File: config.mk
export PLATFORM = asap7
export DESIGN_NAME = imem_loader
export DESIGN_NICKNAME = d
export VERILOG_FILES = /design/src/rtl/imem_loader_pkg.sv /design/src/rtl/loader_timeout_ctr.sv /design/src/rtl/imem_loader.sv
export SDC_FILE = /design/constraint.sdc
export NUM_CORES = 1
export LEC_CHECK = 0
export BUFFER_PORTS_ARGS = -buffer_cell BUFx2_ASAP7_75t_R
export CORE_ASPECT_RATIO = 0.9
export CORE_MARGIN = 1
export CORE_UTILIZATION = 32
export CORNER = BC
export DETAILED_ROUTE_END_ITERATION = 12
export HOLD_SLACK_MARGIN = 8.0
export MAX_ROUTING_LAYER = M5
export PLACE_DENSITY_LB_ADDON = 0.05
export SLEW_MARGIN = 20
export SYNTH_ARGS = -nofsm -noshare
export SYNTH_HDL_FRONTEND = slang
export SYNTH_SLANG_ARGS = --single-unit
File: constraint.sdc
# times in ps, capacitances in fF
create_clock -name clk -period 440 [get_ports clk]
set_input_delay 22 -clock clk [delete_from_list [all_inputs] [get_ports clk]]
set_output_delay 22 -clock clk [all_outputs]
set_load 5 [all_outputs]
File: src/rtl/imem_loader_pkg.sv
// Shared definitions for the boot-time instruction memory loader.
// Holds the loader state encoding and the default frame/timeout constants.
package imem_loader_pkg;

    typedef enum logic [2:0] {
        ST_IDLE,
        ST_LEN0,
        ST_LEN1,
        ST_DATA,
        ST_CHECK,
        ST_DONE,
        ST_ERROR
    } loader_state_t;

    localparam logic [7:0]  DEF_SYNC_BYTE   = 8'hA5;
    localparam int unsigned DEF_TIMEOUT_CYC = 1_000_000;

endpackage

File: src/rtl/loader_timeout_ctr.sv
// Inter-byte idle timeout: reloads on clr, counts down while enabled,
// and flags expiry TIMEOUT_CYC enabled cycles after the last clear.
module loader_timeout_ctr
    import imem_loader_pkg::*;
#(
    parameter int unsigned TIMEOUT_CYC = DEF_TIMEOUT_CYC
) (
    input  logic clk,
    input  logic rst,
    input  logic clr,
    input  logic en,
    output logic expire
);

    localparam int unsigned   CW   = (TIMEOUT_CYC > 1) ? $clog2(TIMEOUT_CYC) : 1;
    localparam logic [CW-1:0] LOAD = CW'(TIMEOUT_CYC - 1);

    logic [CW-1:0] cnt;

    always_ff @(posedge clk or negedge rst) begin
        if (!rst) begin
            cnt <= LOAD;
        end else if (clr) begin
            cnt <= LOAD;
        end else if (en && cnt != '0) begin
            cnt <= cnt - CW'(1);
        end
    end

    // Reload value is one short so expiry lands on the TIMEOUT_CYC-th idle edge.
    assign expire = en && !clr && (cnt == '0);

endmodule

File: src/rtl/imem_loader.sv
// Framed byte-stream loader: assembles little-endian words, writes them to
// instruction memory, verifies the XOR checksum and gates the core reset.
module imem_loader
    import imem_loader_pkg::*;
#(
    parameter int unsigned DEPTH_WORDS = 256,
    parameter logic [31:0] BASE_ADDR   = 32'h0000_0000,
    parameter logic [7:0]  SYNC_BYTE   = DEF_SYNC_BYTE,
    parameter int unsigned TIMEOUT_CYC = DEF_TIMEOUT_CYC
) (
    input  logic        clk,
    input  logic        rst,
    input  logic        in_valid,
    input  logic [7:0]  in_data,
    output logic        in_ready,
    output logic        imem_we,
    output logic [31:0] imem_waddr,
    output logic [31:0] imem_wdata,
    output logic        cpu_hold,
    output logic        done,
    output logic        error
);

    localparam int unsigned WIDX_W = $clog2(DEPTH_WORDS + 1);

    loader_state_t     state_q, state_d;
    logic [7:0]        len_lo_q, len_lo_d;
    logic [15:0]       len_q, len_d;
    logic [WIDX_W-1:0] word_q, word_d;
    logic [1:0]        byte_q, byte_d;
    logic [23:0]       asm_q, asm_d;
    logic [7:0]        acc_q, acc_d;
    logic              we_d, hold_d, done_d, error_d;
    logic [31:0]       waddr_d, wdata_d;

    logic accept, tmo_active, tmo_expire;
    logic [15:0] len_in;

    assign accept     = in_valid && in_ready;
    assign len_in     = {in_data, len_lo_q};
    assign tmo_active = (state_q == ST_LEN0) || (state_q == ST_LEN1) ||
                        (state_q == ST_DATA) || (state_q == ST_CHECK);

    loader_timeout_ctr #(
        .TIMEOUT_CYC (TIMEOUT_CYC)
    ) u_tmo (
        .clk    (clk),
        .rst    (rst),
        .clr    (accept || !tmo_active),
        .en     (tmo_active),
        .expire (tmo_expire)
    );

    always_ff @(posedge clk or negedge rst) begin
        if (!rst) begin
            state_q    <= ST_IDLE;
            len_lo_q   <= '0;
            len_q      <= '0;
            word_q     <= '0;
            byte_q     <= '0;
            asm_q      <= '0;
            acc_q      <= '0;
            in_ready   <= 1'b0;
            imem_we    <= 1'b0;
            imem_waddr <= BASE_ADDR;
            imem_wdata <= '0;
            cpu_hold   <= 1'b1;
            done       <= 1'b0;
            error      <= 1'b0;
        end else begin
            state_q    <= state_d;
            len_lo_q   <= len_lo_d;
            len_q      <= len_d;
            word_q     <= word_d;
            byte_q     <= byte_d;
            asm_q      <= asm_d;
            acc_q      <= acc_d;
            in_ready   <= 1'b1;
            imem_we    <= we_d;
            imem_waddr <= waddr_d;
            imem_wdata <= wdata_d;
            cpu_hold   <= hold_d;
            done       <= done_d;
            error      <= error_d;
        end
    end

    always_comb begin
        state_d  = state_q;
        len_lo_d = len_lo_q;
        len_d    = len_q;
        word_d   = word_q;
        byte_d   = byte_q;
        asm_d    = asm_q;
        acc_d    = acc_q;
        we_d     = 1'b0;
        waddr_d  = imem_waddr;
        wdata_d  = imem_wdata;
        hold_d   = cpu_hold;
        done_d   = done;
        error_d  = error;

        case (state_q)
            ST_IDLE: begin
                if (accept && in_data == SYNC_BYTE) state_d = ST_LEN0;
            end
            ST_LEN0: begin
                if (accept) begin
                    len_lo_d = in_data;
                    state_d  = ST_LEN1;
                end
            end
            ST_LEN1: begin
                if (accept) begin
                    len_d  = len_in;
                    word_d = '0;
                    byte_d = '0;
                    acc_d  = '0;
                    if (32'(len_in) > DEPTH_WORDS) begin
                        state_d = ST_ERROR;
                        error_d = 1'b1;
                    end else if (len_in == '0) begin
                        state_d = ST_CHECK;
                    end else begin
                        state_d = ST_DATA;
                    end
                end
            end
            ST_DATA: begin
                if (accept) begin
                    acc_d  = acc_q ^ in_data;
                    byte_d = byte_q + 2'd1;
                    case (byte_q)
                        2'd0: asm_d[7:0]   = in_data;
                        2'd1: asm_d[15:8]  = in_data;
                        2'd2: asm_d[23:16] = in_data;
                        default: begin
                            we_d    = 1'b1;
                            waddr_d = BASE_ADDR + (32'(word_q) << 2);
                            wdata_d = {in_data, asm_q};
                            word_d  = word_q + WIDX_W'(1);
                            if (32'(word_q) + 32'd1 == 32'(len_q)) state_d = ST_CHECK;
                        end
                    endcase
                end
            end
            ST_CHECK: begin
                if (accept) begin
                    if (in_data == acc_q) begin
                        state_d = ST_DONE;
                        done_d  = 1'b1;
                        hold_d  = 1'b0;
                    end else begin
                        state_d = ST_ERROR;
                        error_d = 1'b1;
                    end
                end
            end
            ST_DONE, ST_ERROR: begin
                if (accept && in_data == SYNC_BYTE) begin
                    state_d = ST_LEN0;
                    done_d  = 1'b0;
                    error_d = 1'b0;
                    hold_d  = 1'b1;
                end
            end
            default: state_d = ST_IDLE;
        endcase

        // Expiry never coincides with an accepted byte, so it cannot clobber a write.
        if (tmo_expire) begin
            state_d = ST_ERROR;
            error_d = 1'b1;
            hold_d  = 1'b1;
        end
    end

endmodule

==> results of run 1 <==
layout make-up:
type                            count  area [µm²]  share of cell area
Clock buffer                       19        3.72              0.0305
Clock inverter                     13        2.16              0.0177
Inverter                           80        3.51              0.0288
Multi-Input combinational cell    422        43.6               0.357
Sequential cell                   136        51.6               0.422
Tap cell                          124        3.62              0.0296
Tie cell                          160        7.00              0.0573
Timing Repair Buffer               92        6.93              0.0567
metrics by stage:
| step | instances | utilization | cell area [µm²] | worst slack (ps) |
|---|---|---|---|---|
| after floorplan | 863 | - | 111 | 191 |
| final | 1046 | 0.385 | 122 | 92.9 |
| after global placement | 984 | 0.359 | 114 | 109 |
| after global routing | 1046 | 0.385 | 122 | 78.1 |
| after detailed placement | 984 | 0.359 | 114 | 100 |
| after CTS | 1045 | 0.385 | 122 | 96.8 |
path summary, 6_finish.rpt:
check | end | slack, ps | cells after the start | startpoint
worst max-delay path | imem_wdata[8]$_DFFE_PN0P_ | 93 | 8 | state_q[2]$_DFFE_PN0P_
min in group asynchronous | len_q[4]$_DFFE_PN0P_ | 13 | 5 | rst
worst min-delay path | u_tmo.cnt[8]$_DFFE_PN0P_ | 12 | 5 | in_valid
max in group asynchronous | len_q[0]$_DFFE_PN0P_ | 342 | 6 | rst
worst max register to register | imem_wdata[8]$_DFFE_PN0P_ | 93 | 8 | state_q[2]$_DFFE_PN0P_
worst min register to register | imem_waddr[6]$_DFFE_PN0P_ | 40 | 1 | imem_waddr[6]$_DFFE_PN0P_
critical path, stage by stage, from the launching register on:
cell	delay, ps
DFFASRHQNx1	76
INVx1	30
OR4x1	30
NOR2x1	51
NAND2x1	32
INVx2	34
BUFx6f	31
NAND2x1	14
OA21x2	17
metal layers:
metal  vias up  global-route usage
M1        2558                   -
M2        3947               0.184
M3         307               0.131
M4          47              0.0226
M5           0              0.0154
M6           0                   -
M7           -                   -
Yosys cell counts, drive strengths merged (14+ instances only):
master / count / area share
AND2: 20 / 0.017
BUF: 65 / 0.048
XNOR2: 19 / 0.030
INV: 80 / 0.034
AND4: 14 / 0.014
AND3: 36 / 0.030
NAND2: 56 / 0.047
OA21: 63 / 0.062
AO21: 65 / 0.055
DFFASRHQN: 136 / 0.50
NOR2: 43 / 0.036
AOI21: 16 / 0.018
flip-flops by register name (all words and copies together), names as in the netlist:
signal / cells
word_q: 9
len_lo_q: 8
in_ready: 1
imem_we: 1
asm_q: 24
u_tmo.cnt: 20
error: 1
len_q: 16
cpu_hold: 1
done: 1
imem_waddr: 9
acc_q: 8
byte_q: 2
state_q: 3
imem_wdata: 32
power by group through the flow:
stage	clock network [mW]	logic, mW	registers, mW
floorplan	0	0.624	0.739
global route	0.504	0.728	0.773
detailed placement	0	0.687	0.774
global placement	0	0.684	0.774
finish	0.480	0.693	0.763
CTS	0.489	0.697	0.764
cells in the final DEF, fill, tap and decap left out, types with 20 or more instances in the layout:
cell type    Yosys  final
AO21x1          64     64
TIEHIx1          1    137
AND2x2          20     20
NAND2x1         56     56
TIELOx1          1     23
OA21x2          63     63
DFFASRHQNx1    136    136
AND3x1          36     36
NOR2x1          43     43
BUFx2           58     85
INVx1           80     79
cell families (layout without fill, tap and decap cells):
logic type / after synthesis / count (layout) / synth area share
and+or+nand+nor: 212 / 212 / 0.192
AOI/OAI and AO/OA: 183 / 183 / 0.187
buffers and inverters: 145 / 204 / 0.0821
DFF: 136 / 136 / 0.497
xor gates and xnor gates: 26 / 26 / 0.0406
other: 2 / 160 / 0.000843
adders and majority gates: 1 / 1 / 0.00126
==> metrics, run 1 <==
post_cts resized=0; core area=approximately 320 µm²; setup TNS=0 ps; remaining antenna violation count after routing=0; CTS tree=done; clk sink count=between 100 and 150; number of H-tree levels=4; Sequential Power Share=0.394; clock latency on the worst-skew pair=63 ps; Initial Util=0.327; Via Count=6859; crit path launch type=register; Nets=920; Critical Path RT=around 500 ps; Max Root-Sink Buffers=2; Period Utilization, post-route=0.789; sequential share of the synthesized area=0.497; clock buffer count from CTS=17; crit path DAT=394 ps; ys flop type=DFFASRHQNx1; post-synth design cell area=slightly above 100 µm²; Yosys cell types=40; fmax=roughly 2900 MHz; routed length per instance=2.22 µm; Slew headroom=0.528; # port buffers=56; PwrDens=15900 nW/µm²; asr flop ratio synth=1.00; Power Total=1.94 mW; syn avg cell area=0.147 µm²; Switch Pwr=0.726 mW; Iter 0 DRT Violations=198; routed vias/inst=about 6.6; RePlAce Congestion=0.570; DRT M2 WL=1.06 mm; Die Y=19.1 µm; vias in the first global route=between 6000 and 7000; max layer used=M5; pin count of the biggest net entering global routing=between 50 and 60; filler instances=between 1500 and 2000; cell-internal power=1.21 mW; clock root cell=BUFx4; Slew @ Worst Pin=151 ps; RSZ-0062 raised after global routing=no; final hold vios=0; boundary pin count=80; Std-Cell Rows=62; GRT overflow=0; Max-cap violations=0; # diodes=0; die area=400 µm²; drt drc=0; Sw Ratio=0.375; Pre-antenna DRT Iters=3; DP Wirelength=1.47 mm; Final Setup Violations=0; outcome=complete, no violations; CP Capture Type=register; M3 WL=between 1 and 1.5 mm; Pleak=61.0 nW; register clock-pin slew on the reported worst setup and hold paths=around 13 ps; Hold Path Class=in2reg; share of layout cells above drive strength 1=0.281; post-layout min period=347 ps; first-pass GRT wire length=3.51 mm; Gate Count Post-Synth=705; clock skew=4.22 ps; final WL=between 2 and 2.5 mm; Worst Setup Path Type=reg2reg; Peak VDD IR=approximately 3.8 mV; DR WL M4=165 µm; synthesis-to-finish area growth=17.7%; Crit Path Max Fanout=27; Final Slew Violations=0; Ys Warns=1; GRT Total Usage=0.0934; worst hold slack=11.7 ps; Comb pwr share=0.358; Post-CTS Repair Setup Buffers=0; post-synthesis register bit count=~140; clock power share=0.248; Die W=21.0 µm; CTS Hold Buffers Added=29
No activity file was read; power rests on OpenSTA's default activity.
==> run 2, diff against run 1 <==
==> constraint.sdc (replaced) <==
# times in ps, capacitances in fF
create_clock -name clk -period 350 [get_ports clk]
set_input_delay 17.5 -clock clk [delete_from_list [all_inputs] [get_ports clk]]
set_output_delay 17.5 -clock clk [all_outputs]
set_load 5 [all_outputs]
==> metrics, run 2 (same netlist as run 1, synthesis figures left out) <==
largest register by flop count=imem_wdata; register clock-pin slew on the reported worst setup and hold paths=11 ps (-2 ps); Peak VDD IR=5.32 mV (+42%); filler instances=1588 (+1.5%); most frequent cells in the layout=TIEHIx1 (137), DFFASRHQNx1 (136), BUFx2 (85), INVx1 (79), AO21x1 (64); max reg flops=32 (unchanged); Via Count=6910 (+0.74%); routed length per instance=2.16 µm (-2.6%); DRT M2 WL=1.05 mm (-1.3%); clock root cell=BUFx4; crit path launch type=register; Post-CTS Repair Setup Buffers=0 (unchanged); worst hold slack=11.6 ps (-0.166 ps); Pre-antenna DRT Iters=6 (+3); Iter 0 DRT Violations=193 (-2.5%); Final Slew Violations=0 (unchanged); Worst Setup Path Type=reg2reg; DR WL M4=144 µm (-13%); final WL=2.27 mm (-2.5%); drt drc=0 (unchanged); design area=122 µm² (-0.17%); Max-cap violations=0 (unchanged); pin count of the biggest net entering global routing=55 (unchanged); Worst Reg-to-Reg Cells=7 (-1); clock latency on the worst-skew pair=62 ps (about the same); setup TNS=0 ps (unchanged); Std-Cell Rows=62 (unchanged); Pleak=61.9 nW (+1.3%); synthesis-to-finish area growth=17.5%; Slew @ Worst Pin=166 ps (+14.5 ps); Period Utilization, post-route=0.858 (+0.0687); multi-input logic area=43.6 µm² (unchanged); Die Y=19.1 µm (unchanged); Hold Path Class=in2reg; remaining antenna violation count after routing=0 (unchanged); Slew headroom=0.483 (-0.0454); CTS tree=done; GRT overflow=0 (unchanged); worst hold stages=6 (+1); outcome=complete, no violations; hold-critical path endpoint=acc_q[6]$_DFFE_PN0P_; FF-to-FF setup slack=50 ps (-43 ps); PwrDens=20400 nW/µm² (+28%); clock skew=4.05 ps (-0.173 ps); crit path DAT=348 ps (-46 ps); CP Capture Type=register; Critical Path RT=398 ps (-89 ps); routed vias/inst=6.59 (+0.55%); Worst R2R End=u_tmo.cnt[11]$_DFFE_PN0P_; post-placement cell area=115 µm² (+0.43%); Max Root-Sink Buffers=2 (unchanged); final hold vios=0 (unchanged); clock buffer count from CTS=17 (unchanged); Die W=21.0 µm (unchanged); sequential cell area=51.6 µm² (unchanged); fmax=3330 MHz (+16%); M3 WL=1.03 mm (-2.6%); RePlAce Congestion=0.591 (+3.7%); Final Setup Violations=0 (unchanged); DP Wirelength=1.48 mm (+0.63%); hold_sp=in_data[6]; number of H-tree levels=4 (unchanged); RSZ-0062 raised after global routing=no; first-pass GRT wire length=3.50 mm (-0.37%); die area=400 µm² (unchanged); reg-to-reg startpoint=state_q[1]$_DFFE_PN0P_; slowest stage delay, CP=65 ps (-11 ps); share of layout cells above drive strength 1=0.282 (+0.00156); most common cell after layout, fill and taps aside=TIEHIx1; # diodes=0 (unchanged); vias in the first global route=6261 (+2.5%); # port buffers=56 (unchanged); crit-path cells=NAND2x1 -> NOR2x1 -> OA21x2 -> NAND3x1 -> AND4x1 -> XNOR2x2 -> AND2x2; GRT Total Usage=0.0920 (-0.00144); core area=317 µm² (unchanged); boundary pin count=80 (unchanged); Crit-path slowest cell=DFFASRHQNx1; Initial Util=0.327 (unchanged); Largest regs=imem_wdata x32, asm_q x24, u_tmo.cnt x20; Nets=922 (+0.22%); Crit Path Max Fanout=20 (-26%); clk sink count=136 (unchanged); post-layout min period=300 ps (-46.9 ps)
==> run 2: routing by layer <==
metal,part of all wire,GRT usage
M3,0.45,0.131
M2,0.46,0.181
M7,0,-
M6,0,-
M5,0.020,0.0164
M4,0.064,0.0194
==> run 2: cell type report <==
cell class                 instances  share of cell area
clock inverter                     7             0.00526
inverter                          80              0.0288
timing repair buffer              94              0.0591
multi-input combinational        422               0.358
tap                              124              0.0297
sequential                       136               0.423
clock buffer                      25              0.0390
tie                              160              0.0574
==> run 2: how the worst max path moves through the flow <==
stage	startpoint	end	slack, ps	cells past startpoint
after global placement	state_q[1]$_DFFE_PN0P_	u_tmo.cnt[11]$_DFFE_PN0P_	56	7
after floorplan	u_tmo.cnt[0]$_DFFE_PN1P_	error$_DFFE_PN0P_	101	8
after global routing	state_q[1]$_DFFE_PN0P_	u_tmo.cnt[11]$_DFFE_PN0P_	39	7
final	state_q[1]$_DFFE_PN0P_	u_tmo.cnt[11]$_DFFE_PN0P_	50	7
after detailed placement	state_q[1]$_DFFE_PN0P_	u_tmo.cnt[11]$_DFFE_PN0P_	53	7
after CTS	state_q[1]$_DFFE_PN0P_	u_tmo.cnt[11]$_DFFE_PN0P_	51	7
==> run 2: worst max-delay path: cells and delay by family, from the launching register on <==
family | cells | cell delay [ps]
and+or+nand+nor | 5 | 153
DFF | 1 | 65
AOI/OAI and AO/OA | 1 | 38
xor gates and xnor gates | 1 | 23
==> run 2: what timing repair did <==
action,4_1_cts,5_1_grt
endpoints found under the hold margin,97,0
hold buffers,27,0
resized for setup,0,0
==> run 2: power by group <==
group / leakage, nW / switching [mW] / total, mW / internal (mW)
clock: 4.97 / 0.252 / 0.641 / 0.389
combinational: 41.1 / 0.473 / 0.890 / 0.418
sequential: 15.8 / 0.164 / 0.950 / 0.785
==> run 2: per-stage QoR <==
step                      cells  utilization  total power, mW  worst slack (ps)
after floorplan             863            -             1.71               101
after global placement      989        0.361             1.84              56.3
after detailed placement    989        0.361             1.85              53.0
after CTS                  1048        0.384             2.50              50.9
after global routing       1048        0.384             2.57              38.9
final                      1048        0.384             2.48              49.9
==> run 3, diff against run 2 <==
--- a/config.mk
+++ b/config.mk
@@ -10,6 +10,7 @@
 export CORE_MARGIN = 1
 export CORE_UTILIZATION = 32
 export CORNER = BC
+export CTS_BUF_LIST = BUFx8_ASAP7_75t_R
 export DETAILED_ROUTE_END_ITERATION = 12
 export HOLD_SLACK_MARGIN = 8.0
 export MAX_ROUTING_LAYER = M5
==> metrics, run 3 (same netlist as run 1, synthesis figures left out) <==
outcome=complete, no violations; Crit Path Max Fanout=20 (unchanged); Largest regs=imem_wdata x32, asm_q x24, u_tmo.cnt x20; clk sink count=136 (unchanged); fin worst setup slack=51.5 ps (+1.69 ps); Pre-antenna DRT Iters=4 (-2); Top Usage Layer GRT=M2; setup TNS=0 ps (unchanged); pin count of the biggest net entering global routing=55 (unchanged); vias in the first global route=6174 (-1.4%); fmax=3350 MHz (+0.56%); M2 usage=0.169 (-0.0125); RePlAce Congestion=0.591 (unchanged); routed length per instance=2.08 µm (-4.0%); clock root cell=BUFx8; CTS tree=done; crit path DAT=333 ps (-15 ps); share of layout cells above drive strength 1=0.267 (-0.0151); number of H-tree levels=4 (unchanged); most frequent cells in the layout=TIEHIx1 (137), DFFASRHQNx1 (136), INVx1 (82), BUFx2 (67), AO21x1 (64); Initial Util=0.327 (unchanged); Nets=907 (-1.6%); multi-input logic area=43.6 µm² (unchanged); delay-heaviest family, CP=simple AND/OR/NAND/NOR gates; Slew @ Worst Pin=123 ps (-42.6 ps); PwrDens=19400 nW/µm² (-4.9%); max reg flops=32 (unchanged); post-layout min period=298 ps (-1.69 ps); GR Util M3=0.125 (-0.00533); Die Y=19.1 µm (unchanged); GRT M4 Usage=0.0202 (+0.000785); Max Root-Sink Buffers=2 (unchanged); crit-path cells=NAND2x1 -> NOR2x1 -> OA21x2 -> NAND3x1 -> AND4x1 -> XNOR2x2 -> AND2x2; Worst Setup Path Type=reg2reg; Die W=21.0 µm (unchanged); Final Setup Violations=0 (unchanged); GRT Total Usage=0.0875 (-0.00453); Crit-path slowest cell=DFFASRHQNx1; most common cell after layout, fill and taps aside=TIEHIx1; Pleak=59.5 nW (-3.8%); # port buffers=56 (unchanged); clock skew=3.66 ps (-0.392 ps); final hold vios=0 (unchanged); Iter 0 DRT Violations=202 (+4.7%); die area=400 µm² (unchanged); core area=317 µm² (unchanged); Max-cap violations=0 (unchanged); Final Slew Violations=0 (unchanged); DP Wirelength=1.48 mm (unchanged); clock latency on the worst-skew pair=49 ps (-14 ps); final WL=2.14 mm (-5.4%); Std-Cell Rows=62 (unchanged); Util after Layout=0.376 (-0.00772); Post-CTS Repair Setup Buffers=0 (unchanged); Slew headroom=0.616 (+0.133); slowest stage delay, CP=66 ps (about the same); GRT overflow=0 (unchanged); Hold Path Class=in2reg; drt drc=0 (unchanged); Worst Path Buf+Inv=0 (unchanged); first-pass GRT wire length=3.36 mm (-4.1%); Period Utilization, post-route=0.853 (-0.00482); synthesis-to-finish area growth=15.1%; crit path launch type=register; boundary pin count=80 (unchanged); RSZ-0062 raised after global routing=no; Peak VDD IR=4.22 mV (-21%); # diodes=0 (unchanged); Critical Path RT=385 ps (-13 ps); clock buffer count from CTS=17 (unchanged); CP Capture Type=register; filler instances=1602 (+0.88%); routed vias/inst=6.52 (-1.2%); register clock-pin slew on the reported worst setup and hold paths=13 ps (about the same); worst hold slack=12.4 ps (+0.820 ps); sequential cell area=51.6 µm² (unchanged); pre-CTS setup slack=53.0 ps (unchanged); largest register by flop count=imem_wdata; remaining antenna violation count after routing=0 (unchanged); Via Count=6731 (-2.6%)
-- run 3: stage by stage --
step	total power, mW	instances	area [µm²]
6_report	2.31	1033	119
5_1_grt	2.40	1033	119
4_1_cts	2.33	1033	119
3_5_place_dp	1.85	989	115
3_3_place_gp	1.84	989	115
2_1_floorplan	1.71	863	111
-- run 3: area by class of cell --
| type | instances | area share |
|---|---|---|
| inverters | 80 | 0.0294 |
| repair buffers | 79 | 0.0512 |
| multi-input cells | 422 | 0.365 |
| well taps | 124 | 0.0303 |
| clock buffers | 17 | 0.0249 |
| flip-flops and latches | 136 | 0.432 |
| tie cells | 160 | 0.0586 |
| clock inverters | 15 | 0.00891 |
-- run 3: final timing paths --
kind | start | end | slack [ps] | cells past startpoint
min in group asynchronous | rst | u_tmo.cnt[14]$_DFFE_PN1P_ | 14 | 4
worst min register to register | imem_waddr[2]$_DFFE_PN0P_ | imem_waddr[2]$_DFFE_PN0P_ | 40 | 1
worst max register to register | state_q[1]$_DFFE_PN0P_ | u_tmo.cnt[11]$_DFFE_PN0P_ | 52 | 7
worst min-delay path | in_data[6] | asm_q[22]$_DFFE_PN0P_ | 12 | 3
max in group asynchronous | rst | len_q[7]$_DFFE_PN0P_ | 263 | 5
worst max-delay path | state_q[1]$_DFFE_PN0P_ | u_tmo.cnt[11]$_DFFE_PN0P_ | 52 | 7
-- run 3: tightest hold or removal path, delay by kind of cell --
family,cells,cell delay (ps)
buffers and inverters,2,33
AOI/OAI and AO/OA,1,21
-- run 3: routing by layer --
layer	vias up	wire (µm)
M7	-	0
M6	0	0
M5	0	41
M4	49	140
M3	286	993
M2	3864	968
M1	2532	-
-- run 3: where the power goes --
group | leakage, nW | internal, mW | switching, mW | total, mW
sequential | 15.8 | 0.785 | 0.164 | 0.949
combinational | 40.5 | 0.415 | 0.470 | 0.884
clock | 3.29 | 0.238 | 0.240 | 0.478
-- run 3: what timing repair did --
item	4_1_cts	5_1_grt
gates resized for setup	0	0
endpoints found under the hold margin	80	0
hold buffers	12	0
